### config.mk
export PLATFORM = asap7
export DESIGN_NAME = alu_sequencer
export DESIGN_NICKNAME = d
export VERILOG_FILES = /design/src/rtl/alu_sequencer.sv
export SDC_FILE = /design/constraint.sdc
export NUM_CORES = 1
export LEC_CHECK = 0
export BUFFER_PORTS_ARGS = -buffer_cell BUFx2_ASAP7_75t_R
export CAP_MARGIN = 20
export CORE_MARGIN = 1
export CORE_UTILIZATION = 30
export CORNER = WC
export DETAILED_ROUTE_END_ITERATION = 12
export GPL_TIMING_DRIVEN = 0
export SYNTH_ARGS = -nofsm -noshare
export SYNTH_HDL_FRONTEND = slang
export SYNTH_SLANG_ARGS = --single-unit
### constraint.sdc
# times in ps, capacitances in fF
create_clock -name clk -period 1660 [get_ports clk]
set_input_delay 249 -clock clk [delete_from_list [all_inputs] [get_ports clk]]
set_output_delay 249 -clock clk [all_outputs]
set_load 10 [all_outputs]
### src/rtl/alu_sequencer.sv
// Single-issue ALU command sequencer: read two registers, drive the ALU,
// write the result back. One command in flight, valid/ready on the command side.
module alu_sequencer #(
  parameter int WORDSIZE = 64,
  parameter int SIZE     = 32,
  parameter int ADDR_W   = $clog2(SIZE)
) (
  input  logic                clk,
  input  logic                reset,
  input  logic                cmd_valid,
  output logic                cmd_ready,
  input  logic [4:0]          cmd_op,
  input  logic [ADDR_W-1:0]   cmd_rs1,
  input  logic [ADDR_W-1:0]   cmd_rs2,
  input  logic [ADDR_W-1:0]   cmd_rd,
  output logic [ADDR_W-1:0]   rf_ra1,
  output logic [ADDR_W-1:0]   rf_ra2,
  input  logic [WORDSIZE-1:0] rf_rd1,
  input  logic [WORDSIZE-1:0] rf_rd2,
  output logic [WORDSIZE-1:0] alu_a,
  output logic [WORDSIZE-1:0] alu_b,
  output logic [4:0]          alu_op,
  input  logic [WORDSIZE-1:0] alu_result,
  output logic                rf_we,
  output logic [ADDR_W-1:0]   rf_wa,
  output logic [WORDSIZE-1:0] rf_wd,
  output logic                busy,
  output logic                done,
  output logic                err
);

  typedef enum logic [1:0] {
    IDLE  = 2'd0,
    READ  = 2'd1,
    EXEC  = 2'd2,
    WRITE = 2'd3
  } state_e;

  state_e state_q, state_d;

  logic [4:0]          op_q, op_d;
  logic [ADDR_W-1:0]   rs1_q, rs1_d;
  logic [ADDR_W-1:0]   rs2_q, rs2_d;
  logic [ADDR_W-1:0]   rd_q, rd_d;
  logic [WORDSIZE-1:0] opa_q, opa_d;
  logic [WORDSIZE-1:0] opb_q, opb_d;
  logic [WORDSIZE-1:0] res_q, res_d;
  logic                err_q, err_d;

  logic accept;
  logic illegal;

  assign accept  = (state_q == IDLE) && cmd_valid;
  assign illegal = (op_q > 5'd3);

  always_ff @(posedge clk or posedge reset) begin
    if (reset) begin
      state_q <= IDLE;
    end else begin
      state_q <= state_d;
    end
  end

  always_comb begin
    state_d = state_q;
    unique case (state_q)
      IDLE:  if (accept) state_d = READ;
      READ:  state_d = illegal ? WRITE : EXEC;
      EXEC:  state_d = WRITE;
      WRITE: state_d = IDLE;
      default: state_d = IDLE;
    endcase
  end

  // Latched command, operands and result; held between commands.
  always_comb begin
    op_d  = op_q;
    rs1_d = rs1_q;
    rs2_d = rs2_q;
    rd_d  = rd_q;
    opa_d = opa_q;
    opb_d = opb_q;
    res_d = res_q;
    err_d = err_q;
    unique case (state_q)
      IDLE: begin
        if (accept) begin
          op_d  = cmd_op;
          rs1_d = cmd_rs1;
          rs2_d = cmd_rs2;
          rd_d  = cmd_rd;
          err_d = 1'b0;
        end
      end
      READ: begin
        opa_d = rf_rd1;
        opb_d = rf_rd2;
        err_d = illegal;
      end
      EXEC:  res_d = alu_result;
      WRITE: ;
      default: ;
    endcase
  end

  always_ff @(posedge clk or posedge reset) begin
    if (reset) begin
      op_q  <= '0;
      rs1_q <= '0;
      rs2_q <= '0;
      rd_q  <= '0;
      opa_q <= '0;
      opb_q <= '0;
      res_q <= '0;
      err_q <= 1'b0;
    end else begin
      op_q  <= op_d;
      rs1_q <= rs1_d;
      rs2_q <= rs2_d;
      rd_q  <= rd_d;
      opa_q <= opa_d;
      opb_q <= opb_d;
      res_q <= res_d;
      err_q <= err_d;
    end
  end

  always_comb begin
    cmd_ready = 1'b0;
    busy      = 1'b1;
    done      = 1'b0;
    err       = 1'b0;
    rf_we     = 1'b0;
    unique case (state_q)
      IDLE: begin
        cmd_ready = 1'b1;
        busy      = 1'b0;
      end
      READ: ;
      EXEC: ;
      WRITE: begin
        done  = 1'b1;
        err   = err_q;
        rf_we = ~err_q;
      end
      default: ;
    endcase
  end

  assign rf_ra1 = rs1_q;
  assign rf_ra2 = rs2_q;
  assign alu_a  = opa_q;
  assign alu_b  = opb_q;
  assign alu_op = op_q;
  assign rf_wa  = rd_q;
  assign rf_wd  = res_q;

endmodule

# [Word-level counts from Yosys, hierarchy flattened]
# Cells that the tools add are included.
[totals] reg_bits=215 latchBits=0 ram_bits=0 mem_bits_ro=0 input_bits=215 output_inout_bits=217 word_cells=30 memories=0
[classes] addsub=0 n_mul=0 div=0 n_lt_le_gt_ge=1 n_eq_ne=4 shift=0 muxes=10 n_bitwise=1 n_reduce_logical=5
[op_table] cell="$pmux W2 S4" n=1
[op_table] cell="$mux W1" n=7
[op_table] cell="$gt A5 B2 Y1 const B" n=1
[op_table] cell="$eq A2 B2 Y1 const B" n=2
[op_table] cell="$reduce_and A2 Y1" n=2
[op_table] cell="$eq A2 B1 Y1 const B" n=1
[op_table] cell="$logic_not A2 Y1" n=1
[op_table] cell="$mux W2" n=1
[op_table] cell="$ne A2 B2 Y1 const B" n=1
[op_table] cell="$pmux W1 S2" n=1
[op_table] cell="$reduce_bool A2 Y1" n=1
[op_table] cell="$logic_and A1 B1 Y1" n=1
[op_table] cell="$not A1 Y1" n=1

# [Depth between registers and ports, before layout]
# Gate-level depths: netlist of the first run.
[depth] word_depth=4 mapped_depth=6 ltp_nobuf=3

# [Worst setup path after synthesis of the first run]
# No wires, ideal clock.
[synth_timing] path_kind="register to output" startpoint="reg state_q[1]" endpoint="out rf_we" arrival_ps=343.0 t_required_ps=1411.0 slack_ps=1068.0 stages_incl_launch_ff=5 path_buffers=2 path_cell_list="DFFASRHQNx1 > BUFx12f > BUFx4f > NOR2x1 > AND2x2"
[synth_between] elab_chain_len=2
[synth_lines] item="from (decl)" line="39" text="state_e state_q, state_d;"
[synth_lines] item="from (signal assigned)" line="60" text="state_q <= state_d;"
[synth_lines] item="$eq A2 B2 Y1" line="134" text="unique case (state_q)"
[synth_lines] item="$mux W1" line="134"
[synth_lines] item="to (decl)" line="24" text="output logic rf_we,"
# Every way passes these cells.

# [Worst setup path after layout of the first run]
[layout_timing] startpoint="reg state_q[0]" endpoint="out err"
[layout_between] elab_chain_len=2
[layout_lines] item="$eq A2 B2 Y1" line="134"
[layout_lines] item="$mux W1" line="134"
[layout_lines] item="to (decl)" line="29" text="output logic err"
# Every way passes these cells.

==> summary.md, run 1 <==
| Metric | Value |
|---|---|
| Max IR drop VDD | `2470 uV` |
| Initial drt markers | `167` |
| Placement Cell Area | `189 sq um` |
| Area growth from synthesis to layout | `37.5%` |
| Global-route usage over all layers | `8.18%` |
| CTS H-tree depth | `1` |
| Gate count of the mapped netlist | `941` |
| Die X | `23.7 microns` |
| RR Endpoint | `alu_b[43]` |
| DR WL M3 | `1.67 mm` |
| Switching share of power | `48.5%` |
| Drt total wl | `3.93 mm` |
| Most frequent cells in the layout | `BUFx2 (460), INVx1 (216), DFFASRHQNx1 (215), TIEHIx1 (215), OA21x2 (212)` |
| Critical path's top delay family | `buffers and inverters` |
| CTS Buf Count | `15` |
| WS Path Type | `flip-flop to output pin` |
| Vias/cell | `6.18` |
| Residual DRC count | `0` |
| HPWL after DPL | `3.07 mm` |
| Minimum clock period | `721 ps` |
| FMAX | `1390 MHz` |
| Critical path's largest stage delay | `103 ps` |
| R2R Path Start | `state_q[0]` |
| YS warnings | `1` |
| Port Buffers | `431` |
| Clock transition at path regs | `24 ps` |
| Register area | `81.5 sq um` |
| Switching pwr | `450 uW` |
| Root Buffer | `BUFx8` |
| Core area | `469 sq um` |
| Clock share of power | `10.4%` |
| Hold/Removal Path Class | `flip-flop to flip-flop` |
| Area occupied by multi-input gates | `41.6 sq um` |
| Top-level I/O count | `432` |
| Initial Util | `30.3%` |
| Max_cap viols | `0` |
| Status | `finished, final reports clean` |
| Critical-path cell list | `BUFx12f -> BUFx6f -> BUFx3 -> OR3x1 -> INVx1 -> BUFx2` |
| CTS max path bufs | `3` |
| Worst hold path depth | `2` |
| Fin nets | `1824` |
| RSZ-0062 raised after global routing | `no` |
| First-pass GRT wire length | `5.88 mm` |
| WL/cell | `2.21 microns` |
| CTS sink count | `215` |
| Die area | `564 sq um` |
| # fillers | `2370` |
| DRT M2 WL | `1.39 mm` |
| Final hold violation count | `0` |
| Clock Skew | `11.5 ps` |
| CP Max Fanout | `10` |
| Slowest stage cell, crit path | `DFFASRHQNx1` |
| # hold bufs at CTS | `0` |
| Reg2reg setup slack | `1311 ps` |
| Comb power frac | `63.7%` |
| Clock Latency Late Sink | `118 ps` |
| Final cell area excluding filler cells | `195 sq um` |
| Vias | `11.0k` |
| Synthesized cell area | `142 sq um` |
| DR pass1 iterations | `4` |
| Yosys cell types | `22` |
| Syn avg cell area | `0.151 sq um` |
| # Post-CTS Setup Buffers | `0` |
| TritonCTS clock tree | `done` |
| Commonest non-fill, non-tap cell in the layout | `BUFx2` |
| CP Launch Type | `flip-flop` |
| DRT antenna net count | `0` |
| Post_cts resized | `0` |
| Register share of total power | `25.9%` |
| P per Cell Area | `4760 nW/um^2` |
| Max Slew Vio Count | `0` |
| Pre-CTS setup slack | `1061 ps` |
| Die height | `23.7 microns` |
| CP required | `1411 ps` |
| Final setup viols | `0` |
| Cell internal pwr | `476 uW` |
| Hold Path Origin | `rf_ra2[3]` |
| Final worst slack | `939 ps` |
| # rows | `80` |
| Remaining global-route overflow | `0` |
| Worst EP arrival | `472 ps` |
| GP Congestion | `0.559` |
| N_diodes | `0` |
| Share of cells above drive strength 1 | `46.5%` |
| Register area share after synthesis | `57.5%` |
| DR WL M4 | `611 microns` |
| Tcrit/Tclk final | `43.4%` |
| Vias in the first global route | `10.5k` |
| Worst path bufs/invs | `5` |
| Largest net degree at the start of global routing | `40` |
| Hold Crit Endpoint | `rf_ra2[3]` |
| Slew margin rel. | `62.6%` |
| Leakage Power | `1890 nW` |
| Yosys reg bits | `215` |
| CP endpoint kind | `output pin` |
| Worst R2R Path Depth | `6` |
| Tightest Pin Transition | `120 ps` |
-- routing by layer --
metal  share of wire, %  track usage, %  vias to the layer above
M1                    -               -                     4074
M2                   35            17.8                     5883
M3                   42            14.8                      797
M4                   16            4.92                      232
M5                  6.7            3.20                        0
M6                    0               0                        0
M7                    0               0                        -
-- tightest hold or removal path, cell delays in order (launching register included) --
cell and delay, ps:
DFFASRHQNx1 86, NAND2x1 16, OA21x2 24
-- synth_stat cells, drive strengths merged --
cell type  instances  area share (%)
AND2               3            0.27
AND3               1           0.062
AO221              1            0.10
AO32               1           0.082
BUF               70             6.4
DFFASRHQN        215              57
INV              219             6.8
NAND2             21             1.3
NAND3              1            0.11
NOR2               1           0.062
OA21             212              15
OAI21              1           0.082
OR2                1           0.062
OR3              193              12
TIEHI              1           0.031
-- metrics by stage --
step                setup TNS [ps]  utilization, %  hold WS, ps  total power [mW]  instances
floorplan                        0               -          100             0.724       1155
global placement             -23.7            39.9          103             0.836       1746
detailed placement               0            40.4          103             0.836       1752
CTS                              0            41.6          103             0.934       1777
global route                     0            41.6          107             0.958       1777
finish                           0            41.6          103             0.928       1777
-- layout make-up --
class                      instances  area share [%]
multi-input combinational        436            21.3
buffer                            70            4.62
clock buffer                      23            2.85
timing repair buffer             437            17.1
inverter                         219            5.00
tap                              160            2.39
sequential                       215            41.8
clock inverter                     2          0.0823
tie                              215            4.82
-- power by group through the flow --
stage,clock (mW),sequential (mW),combinational [mW]
2_1_floorplan,0,0.242,0.481
3_3_place_gp,0,0.246,0.591
3_5_place_dp,0,0.243,0.593
4_1_cts,0.0989,0.240,0.595
5_1_grt,0.102,0.243,0.612
6_report,0.0965,0.240,0.591
-- state kept, by name (all words and copies together) (netlist names) --
signal,count
rf_ra2,5
alu_a,64
state_q,2
rf_wa,5
alu_b,64
err_q,1
rf_wd,64
rf_ra1,5
alu_op,5
-- cell families (layout without fill, tap and decap cells) --
logic type      after synthesis  in the layout  synth area share, %
buf+inv                     289            751                 13.2
flops                       215            215                 57.5
other cells                   1            215               0.0308
simple gates                221            221                 13.8
compound gates              215            215                 15.5
-- how the worst max path moves through the flow --
stage | from | end | slack, ps | cells after the start
floorplan | reset | alu_a[0] | 371 | 1
global placement | reset | alu_a[0] | -2 | 2
detailed placement | state_q[0] | err | 1061 | 6
CTS | state_q[0] | err | 930 | 6
global route | state_q[0] | err | 919 | 6
finish | state_q[0] | err | 939 | 6
No activity file was read; power rests on OpenSTA's default activity.
==> run 2: changes to the inputs <==
==> constraint.sdc (replaced) <==
# times in ps, capacitances in fF
create_clock -name clk -period 590 [get_ports clk]
set_input_delay 88.5 -clock clk [delete_from_list [all_inputs] [get_ports clk]]
set_output_delay 88.5 -clock clk [all_outputs]
set_load 10 [all_outputs]
==> summary.md, run 2 (same netlist as run 1, synthesis figures left out) <==
| Metric | Value |
|---|---|
| Status | `finished, final reports clean` |
| Pre-CTS setup slack | `150 ps (-911 ps)` |
| Residual DRC count | `0 (unchanged)` |
| HPWL after DPL | `3.00 mm (-2.2%)` |
| DR pass1 iterations | `3 (-1)` |
| Clock Skew | `8.62 ps (-2.85 ps)` |
| Initial drt markers | `183 (+9.6%)` |
| Final hold violation count | `0 (unchanged)` |
| Post-layout util | `41.7% (+0.075 points)` |
| Leakage Power | `1890 nW (-0.22%)` |
| Minimum clock period | `560 ps` |
| Most frequent cells in the layout | `BUFx2 (478), INVx1 (216), DFFASRHQNx1 (215), TIEHIx1 (215), OA21x2 (212)` |
| Fin Setup TNS | `0 ps (unchanged)` |
| CP endpoint kind | `output pin` |
| DRT antenna net count | `0 (unchanged)` |
| Global-route usage over all layers | `8.08% (-0.096 points)` |
| Commonest non-fill, non-tap cell in the layout | `BUFx2` |
| Core area | `469 sq um (unchanged)` |
| Post_cts resized | `0 (unchanged)` |
| Max_cap viols | `0 (unchanged)` |
| Die area | `564 sq um (unchanged)` |
| Max Slew Vio Count | `0 (unchanged)` |
| Layout Cells excl Fill | `1792 (+0.84%)` |
| Pwr Total | `2.60 mW (+180%)` |
| CP Launch Type | `flip-flop` |
| Slew margin rel. | `34.1% (-28 points)` |
| CTS max path bufs | `3 (unchanged)` |
| P per Cell Area | `13300 nW/um^2 (+180%)` |
| CTS Buf Count | `15 (unchanged)` |
| Remaining global-route overflow | `0 (unchanged)` |
| N_diodes | `0 (unchanged)` |
| Dpl cells | `1748 (-0.23%)` |
| CP required | `501 ps (-910 ps)` |
| Vias in the first global route | `10.3k (-1.4%)` |
| CP Max Fanout | `10 (unchanged)` |
| Clock Latency Late Sink | `116 ps (-2 ps)` |
| Tcrit/Tclk final | `94.9%` |
| Hold/Removal Path Class | `primary input to flip-flop` |
| Root Buffer | `BUFx8` |
| # Post-CTS Setup Buffers | `0 (unchanged)` |
| Placement Cell Area | `188 sq um (-0.50%)` |
| First-pass GRT wire length | `5.78 mm (-1.8%)` |
| Max IR drop VDD | `6730 uV (+170%)` |
| CTS H-tree depth | `1 (unchanged)` |
| Area growth from synthesis to layout | `37.7%` |
| Initial Util | `30.3% (unchanged)` |
| Die height | `23.7 microns (unchanged)` |
| Worst EP arrival | `472 ps (about the same)` |
| Vias/cell | `6.14 (-0.67%)` |
| Top-level I/O count | `432 (unchanged)` |
| Drt total wl | `3.93 mm (about the same)` |
| FMAX | `1790 MHz` |
| Clock transition at path regs | `21 ps (-2 ps)` |
| Final cell area excluding filler cells | `195 sq um (+0.18%)` |
| Tightest Pin Transition | `211 ps (+91.1 ps)` |
| Final worst slack | `29.9 ps (-909 ps)` |
| TritonCTS clock tree | `done` |
| Worst hold slack | `8.16 ps (-94.4 ps)` |
| GP Congestion | `0.571 (+2.0%)` |
| Vias | `11.0k (+0.17%)` |
| Share of cells above drive strength 1 | `47.0% (+0.49 points)` |
| Largest net degree at the start of global routing | `80 (+100%)` |
| Port Buffers | `431 (unchanged)` |
| WS Path Type | `flip-flop to output pin` |
| CTS sink count | `215 (unchanged)` |
| Fin nets | `1840 (+0.88%)` |
| Final setup viols | `0 (unchanged)` |
| WL/cell | `2.19 microns (-0.89%)` |
| # rows | `80 (unchanged)` |
| # hold bufs at CTS | `1 (+1)` |
| Die X | `23.7 microns (unchanged)` |
| RSZ-0062 raised after global routing | `no` |
run 2: changes by cell type in the layout (fill, tap and decap cells not counted):
cell	delta
BUFx24	+2
BUFx16f	-6
BUFx2	+18
BUFx10	-1
INVx4	-1
INVx3	+1
INVx11	+1
INVx6	+1
run 2: final cells by class:
cell class	count	area (sq um)
buffer	70	9.01
clock buffer	20	5.21
clock inverter	4	0.350
fill	2369	274
inverter	219	9.84
multi-input combinational	436	41.6
sequential	215	81.5
tap	160	4.67
tie	215	9.40
timing repair buffer	453	33.8
run 2: where the power goes:
group	switching, mW	internal [mW]	leakage, nW
logic	1.09	0.568	1200
clock network	0.121	0.146	116
registers	0.0555	0.618	572
run 2: worst paths after layout:
| kind | start | to | slack (ps) | cells after the start |
|---|---|---|---|---|
| max | state_q[0] | err | 30 | 6 |
| min | cmd_rs2[2] | rf_ra2[2] | 8 | 2 |
| max reg2reg | state_q[0] | alu_b[32] | 242 | 6 |
| min reg2reg | alu_op[1] | alu_op[1] | 104 | 2 |
| max in group asynchronous | reset | alu_a[49] | 383 | 4 |
| min in group asynchronous | reset | rf_wd[0] | 27 | 3 |
run 2: worst max-delay path: stages (launching register included):
cell,delay [ps]
DFFASRHQNx1,103
BUFx12f,42
BUFx6f,36
BUFx3,47
OR3x1,49
INVx1,14
BUFx2,57
run 2: metal layers:
metal / global-route usage [%] / wire [microns] / up-vias
M5: 3.36 / 304 / 2
M6: 0 / 0 / 0
M2: 17.9 / 1420 / 5866
M7: 0 / 0 / -
M4: 4.94 / 591 / 246
M3: 14.2 / 1620 / 786
M1: - / - / 4105
==> run 3: changes to the inputs <==
--- a/config.mk
+++ b/config.mk
@@ -7,6 +7,7 @@
 export LEC_CHECK = 0
 export BUFFER_PORTS_ARGS = -buffer_cell BUFx2_ASAP7_75t_R
 export CAP_MARGIN = 20
+export CORE_ASPECT_RATIO = 2
 export CORE_MARGIN = 1
 export CORE_UTILIZATION = 30
 export CORNER = WC
==> summary.md, run 3 (same netlist as run 1, synthesis figures left out) <==
| Metric | Value |
|---|---|
| Worst R2R Path Depth | `6 (unchanged)` |
| Initial drt markers | `74 (-60%)` |
| Worst hold slack | `7.87 ps (-0.295 ps)` |
| RSZ-0062 raised after global routing | `no` |
| Worst setup path startpoint | `state_q[0]` |
| Max Slew Vio Count | `0 (unchanged)` |
| Critical path's top delay family | `buffers and inverters` |
| TritonCTS clock tree | `done` |
| RR Endpoint | `alu_b[41]` |
| Die height | `32.8 microns (+38%)` |
| CTS max path bufs | `3 (unchanged)` |
| Fin Setup TNS | `0 ps (unchanged)` |
| Worst EP arrival | `476 ps (+4 ps)` |
| CP Max Fanout | `10 (unchanged)` |
| R2R Path Start | `state_q[0]` |
| Final setup viols | `0 (unchanged)` |
| Switching pwr | `1.26 mW (-0.47%)` |
| DR WL M4 | `579 microns (-2.0%)` |
| Top-level I/O count | `432 (unchanged)` |
| Reg2reg setup slack | `241 ps (about the same)` |
| Commonest non-fill, non-tap cell in the layout | `BUFx2` |
| Final hold violation count | `0 (unchanged)` |
| N_diodes | `0 (unchanged)` |
| # rows | `113 (+41%)` |
| Worst setup endpoint | `err` |
| Die X | `17.4 microns (-27%)` |
| P per Cell Area | `13200 nW/um^2 (-0.81%)` |
| Largest net degree at the start of global routing | `83 (+3.8%)` |
| Worst path bufs/invs | `5 (unchanged)` |
| Leakage Power | `1860 nW (-1.7%)` |
| Clock Latency Late Sink | `112 ps (-4 ps)` |
| Vias/cell | `5.92 (-3.7%)` |
| CTS Buf Count | `13 (-2)` |
| CTS sink count | `215 (unchanged)` |
| Drt total wl | `4.02 mm (+2.3%)` |
| Area growth from synthesis to layout | `37.6% (about the same)` |
| CP Launch Type | `flip-flop` |
| Residual DRC count | `0 (unchanged)` |
| Post_cts resized | `0 (unchanged)` |
| Clock Skew | `8.10 ps (-0.518 ps)` |
| Share of cells above drive strength 1 | `46.3% (-0.72 points)` |
| Die area | `569 sq um (+0.93%)` |
| Clock transition at path regs | `24 ps (+3 ps)` |
| Tcrit/Tclk final | `95.7% (+0.76 points)` |
| Critical path's largest stage delay | `104 ps (about the same)` |
| # Post-CTS Setup Buffers | `0 (unchanged)` |
| Remaining global-route overflow | `0 (unchanged)` |
| Hold/Removal Path Class | `primary input to flip-flop` |
| Status | `finished, final reports clean` |
| Critical-path cell list | `BUFx12f -> BUFx6f -> BUFx3 -> OR3x1 -> INVx1 -> BUFx2` |
| HPWL after DPL | `3.23 mm (+7.6%)` |
| Levels on crit path | `6 (unchanged)` |
| Fin nets | `1819 (-1.1%)` |
| Root Buffer | `BUFx8` |
| Register share of total power | `26.1% (+0.2 points)` |
| GP Congestion | `0.563 (-1.3%)` |
| Tightest Pin Transition | `193 ps (-17.8 ps)` |
| Slew margin rel. | `39.6% (+5.6 points)` |
| Port Buffers | `431 (unchanged)` |
| WS Path Type | `flip-flop to output pin` |
| Clock share of power | `9.5% (-0.8 points)` |
| CTS H-tree depth | `1 (unchanged)` |
| DR pass1 iterations | `4 (+1)` |
| Initial Util | `30.3% (+0.064 points)` |
| First-pass GRT wire length | `5.96 mm (+3.2%)` |
| Switching share of power | `48.9% (+0.19 points)` |
| FMAX | `1770 MHz (-0.79%)` |
| Cell internal pwr | `1.32 mW (-1.2%)` |
| Max IR drop VDD | `4180 uV (-38%)` |
| Global-route usage over all layers | `8.30% (+0.22 points)` |
| WL/cell | `2.19 microns (-0.19%)` |
| DRT antenna net count | `0 (unchanged)` |
| DR WL M3 | `1.83 mm (+13%)` |
| Minimum clock period | `565 ps (+4.48 ps)` |
| Most frequent cells in the layout | `BUFx2 (460), INVx1 (216), DFFASRHQNx1 (215), TIEHIx1 (215), OA21x2 (212)` |
| Max_cap viols | `0 (unchanged)` |
| CP endpoint kind | `output pin` |
| Comb power frac | `64.4% (+0.6 points)` |
| Core area | `468 sq um (-0.21%)` |
| Vias in the first global route | `10.4k (+0.42%)` |
| CP required | `501 ps (about the same)` |
| Vias | `10.9k (-1.3%)` |
| DRT M2 WL | `1.38 mm (-2.3%)` |
| Slowest stage cell, crit path | `DFFASRHQNx1` |
==> run 3: cell count changes in the layout (fill, tap and decap cells not counted), sizes merged <==
cell and change:
BUF -19, INV -3
==> run 3: how the worst min path moves through the flow <==
stage / start / end / slack [ps] / cells past startpoint
floorplan: alu_op[0] / alu_op[0] / 100 / 2
CTS: cmd_rs1[3] / rf_ra1[3] / 1 / 2
global placement: rf_ra1[2] / rf_ra1[2] / 105 / 2
detailed placement: rf_ra1[0] / rf_ra1[0] / 103 / 2
global route: cmd_rs1[0] / rf_ra1[0] / 0.8 / 2
finish: cmd_op[2] / alu_op[2] / 8 / 2
==> run 3: routing by layer <==
metal / global-route usage, % / vias up / share of wire [%]
M2: 16.9 / 5846 / 34
M7: 0 / - / 0
M4: 4.81 / 168 / 14
M3: 16.1 / 780 / 46
M5: 3.18 / 2 / 5.6
M6: 0 / 2 / 0
M1: - / 4062 / -
==> run 3: cell type report <==
class                   instances  area (sq um)
multi-input cells             436          41.6
fillers                      2426           273
plain buffers                  70          9.01
well taps                     226          6.59
repair buffers                434          32.4
clock buffers                  20          4.78
inverters                     219          9.84
clock inverters                 1         0.117
flip-flops and latches        215          81.5
tie cells                     215          9.40
==> run 3: stage by stage <==
step	setup WS (ps)	utilization, %	instance area (sq um)	power, mW	cells
detailed placement	149	40.7	190	2.35	1814
global placement	17.1	40.4	189	2.35	1812
CTS	20.5	41.7	195	2.60	1836
floorplan	158	-	151	2.03	1155
global route	6.35	41.7	195	2.66	1836
finish	25.4	41.7	195	2.58	1836
==> run 3: repair_timing <==
action | CTS | global route
hold buffers | 1 | 0
hold endpoints to repair | 17 | 0
setup endpoints to repair | 0 | 0
==> run 3: power by group through the flow <==
stage / registers, mW / logic, mW / clock network, mW
4_1_cts: 0.675 / 1.68 / 0.250
6_report: 0.674 / 1.66 / 0.244
2_1_floorplan: 0.676 / 1.35 / 0
3_5_place_dp: 0.682 / 1.67 / 0
3_3_place_gp: 0.684 / 1.67 / 0
5_1_grt: 0.682 / 1.72 / 0.259
